## src/rtl/dadd_arb.sv

```systemverilog
// Round-robin arbiter sharing one dadd increment datapath between NREQ requesters.
// Results are routed back to the issuing channel through a two-stage tag pipe.
module dadd_arb #(
    parameter int NREQ   = 4,
    parameter int AWIDTH = 32,
    parameter int DWIDTH = 32
) (
    input  logic                   clk,
    input  logic                   rst,
    input  logic                   arb_en,
    output logic                   arb_idle,
    input  logic [NREQ-1:0]        req_valid,
    input  logic [NREQ*DWIDTH-1:0] req_data,
    input  logic [NREQ*AWIDTH-1:0] req_addr,
    output logic [NREQ-1:0]        req_ready,
    output logic [NREQ-1:0]        rsp_valid,
    output logic [DWIDTH-1:0]      rsp_data,
    output logic [AWIDTH-1:0]      rsp_addr,
    output logic                   dadd_in_en,
    output logic [DWIDTH-1:0]      dadd_in,
    output logic [AWIDTH-1:0]      dadd_in_addr,
    input  logic                   dadd_out_en,
    input  logic [DWIDTH-1:0]      dadd_out,
    input  logic [AWIDTH-1:0]      dadd_out_addr,
    output logic [15:0]            issue_cnt
);

    localparam int PW = $clog2(NREQ);

    typedef enum logic [1:0] {IDLE, RUN, DRAIN} state_t;

    state_t              state_q, state_d;
    logic [PW-1:0]       rr_ptr_q, rr_ptr_d;
    logic                tag1_valid_q, tag1_valid_d;
    logic [PW-1:0]       tag1_id_q, tag1_id_d;
    logic                tag2_valid_q, tag2_valid_d;
    logic [PW-1:0]       tag2_id_q, tag2_id_d;
    logic                dadd_in_en_q, dadd_in_en_d;
    logic [DWIDTH-1:0]   dadd_in_q, dadd_in_d;
    logic [AWIDTH-1:0]   dadd_in_addr_q, dadd_in_addr_d;
    logic [15:0]         issue_cnt_q, issue_cnt_d;
    logic                arb_idle_q, arb_idle_d;

    logic                grant_found;
    logic                grant;
    logic [PW-1:0]       winner;
    logic [PW-1:0]       scan_idx;
    logic [DWIDTH-1:0]   win_data;
    logic [AWIDTH-1:0]   win_addr;

    // Rotating priority scan starting at rr_ptr; first valid channel wins.
    always_comb begin
        grant_found = 1'b0;
        winner      = '0;
        scan_idx    = '0;
        for (int k = 0; k < NREQ; k++) begin
            scan_idx = PW'((int'(rr_ptr_q) + k) % NREQ);
            if (!grant_found && req_valid[scan_idx]) begin
                grant_found = 1'b1;
                winner      = scan_idx;
            end
        end
    end

    assign grant = (state_q == RUN) && arb_en && grant_found;

    always_comb begin
        win_data  = '0;
        win_addr  = '0;
        req_ready = '0;
        rsp_valid = '0;
        for (int i = 0; i < NREQ; i++) begin
            if (winner == PW'(i)) begin
                win_data = req_data[i*DWIDTH +: DWIDTH];
                win_addr = req_addr[i*AWIDTH +: AWIDTH];
            end
            if (tag2_id_q == PW'(i)) begin
                rsp_valid[i] = dadd_out_en & tag2_valid_q;
            end
        end
        if (grant) begin
            req_ready[winner] = 1'b1;
        end
    end

    // The op held in tag2 returns this cycle, so only tag1 can keep DRAIN busy.
    always_comb begin
        state_d        = state_q;
        rr_ptr_d       = rr_ptr_q;
        tag1_valid_d   = grant;
        tag1_id_d      = winner;
        tag2_valid_d   = tag1_valid_q;
        tag2_id_d      = tag1_id_q;
        dadd_in_en_d   = grant;
        dadd_in_d      = dadd_in_q;
        dadd_in_addr_d = dadd_in_addr_q;
        issue_cnt_d    = issue_cnt_q;
        case (state_q)
            IDLE:    if (arb_en) state_d = RUN;
            RUN:     if (!arb_en) state_d = DRAIN;
            DRAIN:   if (!tag1_valid_q) state_d = IDLE;
            default: state_d = IDLE;
        endcase
        if (grant) begin
            rr_ptr_d       = (winner == PW'(NREQ - 1)) ? '0 : winner + PW'(1);
            dadd_in_d      = win_data;
            dadd_in_addr_d = win_addr;
            issue_cnt_d    = issue_cnt_q + 16'd1;
        end
        arb_idle_d = (state_d == IDLE);
    end

    always_ff @(posedge clk) begin
        if (rst) begin
            state_q        <= IDLE;
            rr_ptr_q       <= '0;
            tag1_valid_q   <= 1'b0;
            tag1_id_q      <= '0;
            tag2_valid_q   <= 1'b0;
            tag2_id_q      <= '0;
            dadd_in_en_q   <= 1'b0;
            dadd_in_q      <= '0;
            dadd_in_addr_q <= '0;
            issue_cnt_q    <= '0;
            arb_idle_q     <= 1'b1;
        end else begin
            state_q        <= state_d;
            rr_ptr_q       <= rr_ptr_d;
            tag1_valid_q   <= tag1_valid_d;
            tag1_id_q      <= tag1_id_d;
            tag2_valid_q   <= tag2_valid_d;
            tag2_id_q      <= tag2_id_d;
            dadd_in_en_q   <= dadd_in_en_d;
            dadd_in_q      <= dadd_in_d;
            dadd_in_addr_q <= dadd_in_addr_d;
            issue_cnt_q    <= issue_cnt_d;
            arb_idle_q     <= arb_idle_d;
        end
    end

    assign arb_idle     = arb_idle_q;
    assign dadd_in_en   = dadd_in_en_q;
    assign dadd_in      = dadd_in_q;
    assign dadd_in_addr = dadd_in_addr_q;
    assign issue_cnt    = issue_cnt_q;
    assign rsp_data     = dadd_out;
    assign rsp_addr     = dadd_out_addr;

endmodule

```

## config.mk

```make
export PLATFORM = asap7
export DESIGN_NAME = dadd_arb
export DESIGN_NICKNAME = d
export VERILOG_FILES = /design/src/rtl/dadd_arb.sv
export SDC_FILE = /design/constraint.sdc
export NUM_CORES = 1
export LEC_CHECK = 0
export BUFFER_PORTS_ARGS = -buffer_cell BUFx4_ASAP7_75t_R
export CAP_MARGIN = 20
export CORE_UTILIZATION = 51
export CORNER = BC
export CTS_CLUSTER_DIAMETER = 8
export CTS_CLUSTER_SIZE = 14
export DETAILED_ROUTE_END_ITERATION = 12
export PLACE_DENSITY_LB_ADDON = 0.05
export SLEW_MARGIN = 20
export SYNTH_ARGS = -nofsm -noshare
export SYNTH_HDL_FRONTEND = slang
export SYNTH_SLANG_ARGS = --single-unit
export TNS_END_PERCENT = 1
```

## constraint.sdc

```tcl
# times in ps, capacitances in fF
create_clock -name clk -period 255 [get_ports clk]
set_input_delay 38.25 -clock clk [delete_from_list [all_inputs] [get_ports clk]]
set_output_delay 38.25 -clock clk [all_outputs]
set_load 2 [all_outputs]
```

== Word-level counts from Yosys, hierarchy flattened ==
Cells that the tools add are included.
Word-level totals
  output and inout port bits: 154
  flip-flop bits (word level): 91
  input port bits: 328
  word-level logic and storage cells: 79
Operators by class
  equality and inequality tests: 8
  bitwise operators: 1
  reduce and logical (&&, ||, !) cells: 13
  mux-type cells: 36
  $lt $le $gt $ge: 6
  add/subtract/negate cells: 5
Operators by type and width (number)
  $mux W32: 8
  $add A16 B1 Y16 const B: 1
  $mux W2: 8
  $lt A2 B3 Y1 const B: 5
  $mux W1: 13
  $eq A2 B2 Y1 const B: 5
  $bmux W1 S2: 4
  $logic_not A2 Y1: 4
  $eq A2 B1 Y1 const B: 3
  $logic_and A1 B1 Y1: 6
  $pmux W2 S3: 1
  $add A2 B1 Y2 const B: 2
  $add A2 B2 Y2 const B: 2
  $mux W4: 1
  $logic_not A1 Y1: 3
  $demux W1 S2: 1
  $ge A2 B1 Y1 const B: 1
  $and A1 B1 Y1: 1

== Longest topological paths before layout ==
Gate-level depths: netlist of the first run.
  word-level depth: 17
  depth in mapped cells: 8
  gate-level depth less buffers: 5

== Least setup slack after synthesis of the first run ==
OpenSTA, ideal clock, no wires.
  path type: register -> output
  from: register rr_ptr_q[1]
  to: output port req_ready[2]
  path slack: 30.9 ps
  cell stages (with the launch flop): 9
  required time: 216.8 ps
  path buffers: 4
  data arrival time: 185.9 ps
  cells stage by stage: DFFHQNx1 -> BUFx4f -> AND2x2 -> OR3x1 -> OR4x1 -> BUFx6f -> BUFx6f -> BUFx6f -> NOR2x1
Between the ends
  cells in the longest elaborated chain, start to end: 17
  elaborated cells between the ends (all ways): 32
  classes of those cells: add/sub (3); order compare (2); mux (19); reduce/logical (8)
Ends and longest elaborated chain
  from (decl): line 33  | logic [PW-1:0] rr_ptr_q, rr_ptr_d;
  from (signal assigned): line 128  | rr_ptr_q <= rr_ptr_d;
  branches (longest 16 deep; another with $lt A2 B3 Y1)
  $mux W4 *: line 81  | if (grant) begin
  to (decl): line 15  | output logic [NREQ-1:0] req_ready,
Mark *: on every way between the ends. The select of a mux whose other input is x is not followed.

== Worst setup path in the final report of the first run ==
  from: register rr_ptr_q[0]
  to: output port req_ready[3]
Same word-level chain as after synthesis.

==> results of run 1 <==
-- cell usage after synthesis, drive strengths merged --
library cell,count
OAI21,68
NOR2,11
OR4,63
NOR3,1
NAND2,10
AOI21,66
OR3,9
OA211,2
AO221,1
AND3,45
OR5,6
AND4,1
AOI221,65
OA31,100
BUF,199
AND2,211
AO31,1
XNOR2,6
AO222,64
DFFHQN,91
OR2,5
AO21,2
INV,94
NAND3,1
-- layer usage --
metal	share of wire, %	global-route usage (%)	routed length [um]	up-vias
M7	0	0	0	-
M1	-	-	-	4527
M2	35	28.57	1377	6402
M3	44	24.46	1744	819
M6	0.20	0.2144	8	0
M4	12	5.609	469	326
M5	8.4	6.469	329	22
-- where the power goes --
group	switching (W)	leakage, nW	internal [W]	total (W)
combinational	0.000356	95.6	0.000422	0.000778
sequential	0.0000214	15.0	0.000569	0.000591
clock	0.000251	1.47	0.000118	0.000369
-- sequential cells by signal (all words and copies together) (netlist names) --
register / count
arb_idle: 1
dadd_in: 32
dadd_in_addr: 32
dadd_in_en: 1
issue_cnt: 16
rr_ptr_q: 2
state_q: 2
tag1_id_q: 2
tag2_id_q: 2
tag2_valid_q: 1
-- area by class of cell --
cell class	instances	share of cell area, %
multi-input cells	738	54.85
repair buffers	415	24.44
flip-flops and latches	91	14.99
inverters	94	2.336
well taps	122	2.007
clock inverters	7	0.8554
clock buffers	9	0.5182
-- through the flow --
| stage | instances | power, W | worst slack [ps] |
|---|---|---|---|
| 2_1_floorplan | 1122 | 0.001159 | 30.88 |
| 3_3_place_gp | 1443 | 0.001369 | 16.75 |
| 3_5_place_dp | 1443 | 0.001373 | 11.57 |
| 4_1_cts | 1476 | 0.001738 | -1.799 |
| 5_1_grt | 1476 | 0.001784 | -6.625 |
| 6_report | 1476 | 0.001737 | 0.3067 |
-- worst max-delay path: stages (launching register included) --
cell	delay [ps]
DFFHQNx3	61
AND3x1	18
OR3x1	21
OR4x2	39
NOR2x2	10
BUFx6f	13
-- final timing paths --
kind | from | end
worst min-delay path | arb_en | state_q[1]
worst max register to register | state_q[1] | dadd_in[11]
worst min register to register | tag1_id_q[1] | tag2_id_q[1]
worst max-delay path | rr_ptr_q[0] | req_ready[3]
-- what timing repair did --
item / 4_1_cts / 5_1_grt
setup buffers: 16 / 2
gates cloned: 1 / 0
pin swaps: 5 / 5
setup endpoints to repair: 4 / 4
resized for setup: 12 / 6
-- cells by family (layout without fill, tap and decap cells) --
kind of cell | Yosys count | count (layout) | synth area share [%]
AOI/OAI and AO/OA | 369 | 369 | 44.00
and+or+nand+nor | 363 | 363 | 23.16
buffers and inverters | 293 | 525 | 13.57
DFF | 91 | 91 | 18.60
xor gates and xnor gates | 6 | 6 | 0.6745
==> results.md, run 1 <==
- Placer Congestion: around 0.54
- Input/output buffers: between 300 and 400
- R2R Setup Slk: 2 ps
- Vias in the first global route: around 11k
- Placed cell area: between 150 and 200 um^2
- Top post-synthesis cells by area: DFFHQNx1 19%, OA31x2 15%, AND2x2 13%, AOI221x1 9.3%, BUFx2 8.9%
- CP Class: register to output pin
- Sequential area share after synthesis: 18.60%
- Rel. slew slack: approximately 28%
- Fraction of layout cells with a size suffix above 1: between 60% and 70%
- PwrDens: around 10000 mW/mm^2
- CP Launch Type: register
- Synthesis-stage register bit count: between 90 and 100
- # setup viols final: 0
- CTS clk-pin slew, worst paths: between 20 and 30 ps
- Worst Setup End Kind: output pin
- Hold path depth: 3
- Worst Hold Class: input port to register
- Post-synth net total: 1450
- CP Max Fanout: 4
- Diodes inserted: 0
- Die Height: 18.73 um
- Multi-input gate area: ~97 um^2
- Pin count of the biggest net entering global routing: just under 100
- Skew-Pair Late Insertion Delay: 53 ps
- First-pass GRT wire length: just under 6 mm
- Synthesized cell area: about 140 um^2
- Outcome: complete, no violations
- Net count, final: ~1.7k
- Sequential cell area: around 27 um^2
- Hold_ws: roughly 11 ps
- Tmin final: roughly 250 ps
- Die width: about 19 um
- WL final: approximately 3.9 mm
- CTS Hold Bufs: 0
- Setup Skew: between 3 and 4 ps
- Gr ovfl total: 0
- Worst slew pin tran: between 200 and 250 ps
- Setup Total Neg Slack: 0 ps
- Routed len/inst: between 2 and 3 um
- CTS Buffer Depth: 2
- Worst Path Required: about 220 ps
- Fillers: about 1.5k
- Final ANT Viol Nets: 0
- Worst VDD drop: between 0.004 and 0.005 V
- TritonCTS buffer count: 9
- Cell Rows: 61
- Commonest non-fill, non-tap cell in the layout: BUFx4
- Global Route Usage Sum: 13.20%
- Starting Density: 51.91%
- Residual DRC count: 0
- YS warnings: 1
- Worst Path Arrival: ~220 ps
- DRT Pass-1 Iters: 4
- Syn_area_per_cell: about 0.13 um^2
- Cells after Synth: roughly 1.1k
- H-Tree Depth: 3
- Highest Clock Rate: 3.926 GHz
- Period utilization: about 100%
- Cell taking the most area after synthesis: DFFHQNx1
- Design area: ~180 um^2
- TritonCTS clock tree: built
- Via count: 12.10k
- CTS root buf: BUFx4
- I/O pin count: 482
- Max-slew violations: 0
- Clock Sinks: between 90 and 100
- Final hold vios: 0
- Synth top area share: between 10% and 20%
- Netlist cell types: 29
- P_leak: 112.0 nW
- RSZ-0062 raised after global routing: true
- Commonest non-fill, non-tap cells in the layout: 360 x BUFx4, 211 x AND2x2, 100 x OA31x2
- Die ar.: around 350 um^2
- Core Footprint: 274.8 um^2
- Vias per inst: roughly 8.2
- Hpwl dp: 2.849 mm
- First DRT Iteration DRCs: about 310
- Area Growth Syn to Fin: 24.25%
- Worst-case reg-to-reg path depth: 6
- Max-Cap Viols: 0
- Final Util: ~65%
Note: power is estimated with default switching activity, not from simulation.
==> run 2, diff against run 1 <==
Settings changed: CORE_MARGIN set to 2.
==> run 2 against run 1 <==
Compared with the run above:
- the flow now finishes with violations (negative setup slack)
- sequential power about the same
- via count decreased by 0.45%
- global-route usage decreased by 1.6 points
- largest power group unchanged
==> results.md, run 2 (synthesis results as in run 1) <==
- Worst Path Arrival: ~330 ps
- Input/output buffers: 353
- Max-slew violations: 0
- PwrDens: approximately 9600 mW/mm^2
- Pin count of the biggest net entering global routing: 113
- Fraction of layout cells with a size suffix above 1: 61.82%
- Vias per inst: slightly above 8
- Worst Setup End Kind: register
- Internal: about 0.0011 W
- Residual DRC count: 0
- Worst slew pin tran: 183.2 ps
- R2R Setup Slk: -27 ps
- Skew-Pair Late Insertion Delay: between 50 and 60 ps
- Fillers: 1494
- Via count: approximately 12k
- CP Max Fanout: around 110
- Switching power: between 0.0006 and 0.0007 W
- Gate power share: about 45%
- CP Launch Type: register
- Placer Congestion: ~0.56
- Switching share of power: 35.40%
- CTS root buf: BUFx4
- Total power: 0.001712 W
- Vias in the first global route: ~11k
- Reg power frac: between 30% and 40%
- Highest Clock Rate: 3.551 GHz
- CP max stage delay: between 50 and 60 ps
- Clk pwr share: approximately 20%
- CP Class: register to register
- Global Route Usage Sum: a little under an eighth
- Gr ovfl total: 0
- Rel. slew slack: 42.76%
- Commonest non-fill, non-tap cells in the layout: 359 x BUFx4, 211 x AND2x2, 100 x OA31x2
- CTS clk-pin slew, worst paths: 25 ps
- Final ANT Viol Nets: 0
- Die width: around 21 um
- Final hold vios: 0
- Net count, final: roughly 1.7k
- Failing checks: negative setup slack
- Worst VDD drop: slightly above 0.006 V
- Period utilization: 110.4%
- Crit path buf inv count: 2
- Slowest CP cell: AO222x2
- Commonest non-fill, non-tap cell in the layout: BUFx4
- Worst Path Required: around 310 ps
- Tmin final: ~280 ps
- First-pass GRT wire length: between 6 and 7 mm
- Worst Hold Class: input port to register
- Core Footprint: between 200 and 300 um^2
- Max-Cap Viols: 0
- Clock Sinks: 91
- Setup WS post-layout: -26.64 ps
- Die Height: approximately 21 um
- TritonCTS clock tree: built
- RSZ-0062 raised after global routing: true
- Outcome: finished, violations left
- WL final: 4.285 mm
- H-Tree Depth: 3
- DRT Pass-1 Iters: 4
- CP delay by family, top: compound AO/OA/AOI/OAI gates
- Area Growth Syn to Fin: 24.37%
- Setup Total Neg Slack: -441.3 ps
- Die ar.: around 430 um^2
- Setup Skew: slightly below 4 ps
- Hpwl dp: 3.207 mm
- # setup viols final: 33
- Cell Rows: about 60
- Crit path top cell by count: OA31x2
- First DRT Iteration DRCs: between 150 and 200
- Critical Path, Cell by Cell: AND2x2 > AO21x2 > BUFx6f > BUFx24 > AO222x2 > OA31x2 > OA31x2
- P_leak: ~110 nW
- Diodes inserted: 0
- CTS Buffer Depth: 2
- TritonCTS buffer count: 9
- I/O pin count: about 480
- Routed len/inst: roughly 2.9 um
- Starting Density: ~52%
-- run 2: what timing repair did --
action,in CTS,in global routing
gates cloned,1,0
setup endpoints to repair,4,40
pin swaps,5,17
hold buffers,0,0
setup buffers,15,1
gates resized for setup,13,5
-- run 2: final cells by class --
| type | count | area [um^2] | share of cell area, % |
|---|---|---|---|
| Clock buffer | 10 | 0.9914 | 0.5587 |
| Clock inverter | 6 | 1.094 | 0.6163 |
| Inverter | 94 | 4.155 | 2.342 |
| Multi-Input combinational cell | 738 | 97.41 | 54.90 |
| Sequential cell | 91 | 26.58 | 14.98 |
| Tap cell | 122 | 3.558 | 2.005 |
| Timing Repair Buffer | 415 | 43.65 | 24.60 |
-- run 2: tightest hold or removal path, cell delays in order --
cell and delay (ps):
BUFx4 15, OR3x1 12, AOI21x1 9
-- run 2: metal layers --
layer  share of wire [%]  vias up  global-route usage [%]  wire [um]
M5                    10       42                   7.333        439
M4                    14      300                   6.452        592
M6                  0.12        0                  0.2653          5
M7                     0        -                       0          0
M1                     -     4527                       -          -
M2                    34     6388                   23.35       1446
M3                    42      785                   20.30       1800
-- run 2: final timing paths --
kind | from | end | cells after the start
worst max-delay path | rr_ptr_q[1] | dadd_in_addr[25] | 7
worst min-delay path | arb_en | state_q[1] | 3
worst max register to register | rr_ptr_q[1] | dadd_in_addr[25] | 7
worst min register to register | tag1_id_q[1] | tag2_id_q[1] | 1
-- run 2: power groups by stage --
stage	Combinational, W	Clock, W	Sequential [W]
final	0.000777	0.000346	0.000590
after global routing	0.000805	0.000363	0.000592
after CTS	0.000775	0.000347	0.000590
after detailed placement	0.000762	0	0.000611
after global placement	0.000758	0	0.000611
after floorplan	0.000551	0	0.000608
-- run 2: stage by stage --
step	instances	instance area [um^2]	hold WS [ps]	utilization, %	worst slack [ps]
final	1476	177.4	10.63	64.78	-26.64
after global routing	1476	177.4	7.930	64.78	-14.03
after CTS	1476	177.2	8.025	64.70	-10.68
after detailed placement	1444	173.2	33.11	63.24	16.15
after global placement	1444	173.2	33.25	63.24	16.55
after floorplan	1122	142.7	32.84	-	30.88
==> run 3, diff against run 2 <==
Settings changed: PLACE_DENSITY set to 0.91, PLACE_DENSITY_LB_ADDON 0.05 to not set.
==> run 3 against run 2 <==
Compared with the run above:
- the flow still finishes with violations (negative setup slack)
- sequential share of layout area shrank 0.22 points
- cell count up 0.61%
- combinational power rose by 3.1%
- via count rose by 2.9%
- maximum frequency down 0.60%
- count of clock-buffer cells in the layout did not move
- flip-flop and latch count unchanged
- routed wire length is 3.7% higher
- worst hold slack lost 0.077 ps
- worst setup slack got worse by 1.7 ps
- critical endpoint is now dadd_in[5]
- highest routed layer unchanged
==> results.md, run 3 (synthesis results as in run 1) <==
- Worst Path Arrival: between 300 and 400 ps
- Pin count of the biggest net entering global routing: 130
- Gr ovfl total: 0
- Period utilization: 111.1%
- Global Route Usage Sum: between 10% and 20%
- Max-slew violations: 0
- Area Growth Syn to Fin: 26.24%
- Highest Clock Rate: around 3.5 GHz
- DRT Pass-1 Iters: 4
- Placed Cells: 1454
- Final ANT Viol Nets: 0
- Commonest non-fill, non-tap cells in the layout: 358 x BUFx4, 208 x AND2x2, 100 x OA31x2
- # setup viols final: 40
- Vias per inst: approximately 8.3
- Rel. slew slack: between 20% and 30%
- CP Class: register to register
- Worst hold start: arb_en
- CTS clk-pin slew, worst paths: approximately 24 ps
- Outcome: finished, violations left
- CTS Hold Bufs: 0
- Starting Density: 52.08%
- Worst VDD drop: about 0.007 V
- Failing checks: negative setup slack
- Setup Total Neg Slack: -629.4 ps
- Worst slew pin tran: around 230 ps
- PwrDens: between 9000 and 10000 mW/mm^2
- Placer Congestion: between 0.5 and 0.6
- Die Height: ~21 um
- TritonCTS clock tree: built
- Core Footprint: around 270 um^2
- Clk pwr share: a little over a fifth
- I/O pin count: slightly below 500
- R2R Setup Slk: -28 ps
- Vias in the first global route: between 10k and 15k
- Clock Sinks: 91
- Routed len/inst: around 3 um
- Skew-Pair Late Insertion Delay: slightly above 50 ps
- Reg-to-Reg Start: rr_ptr_q[0]
- Setup WS post-layout: -28.33 ps
- Critical Path, Cell by Cell: BUFx3 > BUFx24 > AND2x2 > AO222x2 > OA31x2 > OA31x2
- Pre-CTS WS: ~17 ps
- Internal: 0.001145 W
- First DRT Iteration DRCs: roughly 270
- Switching power: between 0.0006 and 0.0007 W
- Switching share of power: 35.10%
- CP Launch Type: register
- Max-Cap Viols: 0
- CTS root buf: BUFx4
- Hpwl dp: between 3 and 4 mm
- CTS Buffer Depth: 2
- Die width: between 20 and 25 um
- Fraction of layout cells with a size suffix above 1: between 60% and 70%
- Hold path depth: 3
- Gate power share: between 40% and 50%
- H-Tree Depth: 3
- Worst-case reg-to-reg path depth: 6
- Diodes inserted: 0
- RSZ-0062 raised after global routing: true
- Via count: approximately 12k
- Residual DRC count: 0
- Tmin final: roughly 280 ps
- Hold_ws: 10.56 ps
- Crit path top cell by count: OA31x2
- P_leak: around 120 nW
- WL final: 4.444 mm
- CP Max Fanout: ~130
- RR Endpoint: dadd_in[5]
- Input/output buffers: between 300 and 400
- Commonest non-fill, non-tap cell in the layout: BUFx4
- Net count, final: approximately 1.7k
- Worst Hold End: state_q[1]
- Worst Hold Class: input port to register
- Worst Setup End Kind: register
- TritonCTS buffer count: 9
- First-pass GRT wire length: 6.570 mm
- Final Util: approximately two thirds
- Crit path buf inv count: 2
- Cell Rows: 61
- Slowest CP cell: DFFHQNx3
- CP delay by family, top: compound AO/OA/AOI/OAI gates
- Setup Skew: roughly 3.5 ps
- Die ar.: 429.5 um^2
- Crit path launch: rr_ptr_q[0]
- Final hold vios: 0
- Worst Path Required: 307 ps
- CP max stage delay: between 50 and 60 ps
- Fillers: ~1.3k
- Non-filler instance count after layout: 1485
- Reg power frac: around a third
[run 3: cell count changes in the layout (fill, tap and decap cells not counted), sizes merged]
cell	change
BUF	+9
[run 3: how the worst max path moves through the flow]
stage,end,slack (ps),cells after the start
final,dadd_in[5],-28,6
after global routing,dadd_in[9],-14,6
after CTS,req_ready[0],-4,6
after detailed placement,req_ready[1],17,7
after global placement,req_ready[1],19,7
after floorplan,req_ready[2],31,8
[run 3: what timing repair did]
action / 4_1_cts / 5_1_grt
setup buffers: 15 / 1
gates resized for setup: 20 / 3
setup endpoints to repair: 4 / 19
pin swaps: 8 / 12
[run 3: stage by stage]
| stage | total power [W] | instance area (um^2) |
|---|---|---|
| 5_1_grt | 0.001806 | 180.1 |
| 2_1_floorplan | 0.001159 | 142.7 |
| 4_1_cts | 0.001760 | 180.0 |
| 3_3_place_gp | 0.001384 | 175.6 |
| 3_5_place_dp | 0.001393 | 175.6 |
| 6_report | 0.001765 | 180.1 |
[run 3: layer usage]
layer | GRT usage, % | routed length, um
M7 | 0 | 0
M6 | 0.6561 | 20
M5 | 7.731 | 500
M4 | 5.393 | 605
M3 | 22.38 | 1967
M2 | 23.17 | 1349
[run 3: power by group through the flow]
stage          sequential (W)  combinational, W  clock [W]
3_3_place_gp         0.000612          0.000771          0
3_5_place_dp         0.000613          0.000780          0
4_1_cts              0.000591          0.000796   0.000373
6_report             0.000591          0.000801   0.000374
5_1_grt              0.000592          0.000825   0.000389
2_1_floorplan        0.000608          0.000551          0
[run 3: layout make-up]
| cell class | instances | area [um^2] | area share, % |
|---|---|---|---|
| Multi-Input combinational cell | 738 | 97.53 | 54.15 |
| Tap cell | 122 | 3.558 | 1.975 |
| Sequential cell | 91 | 26.58 | 14.76 |
| Clock inverter | 6 | 1.166 | 0.6476 |
| Clock buffer | 10 | 1.152 | 0.6395 |
| Inverter | 94 | 4.155 | 2.307 |
| Timing Repair Buffer | 424 | 45.97 | 25.52 |
[run 3: worst register-to-register path, stage by stage, from the launching register on]
cell and delay, ps:
DFFHQNx3 55, BUFx3 21, BUFx24 23, AND2x2 119
AO222x2 30, OA31x2 17, OA31x2 19
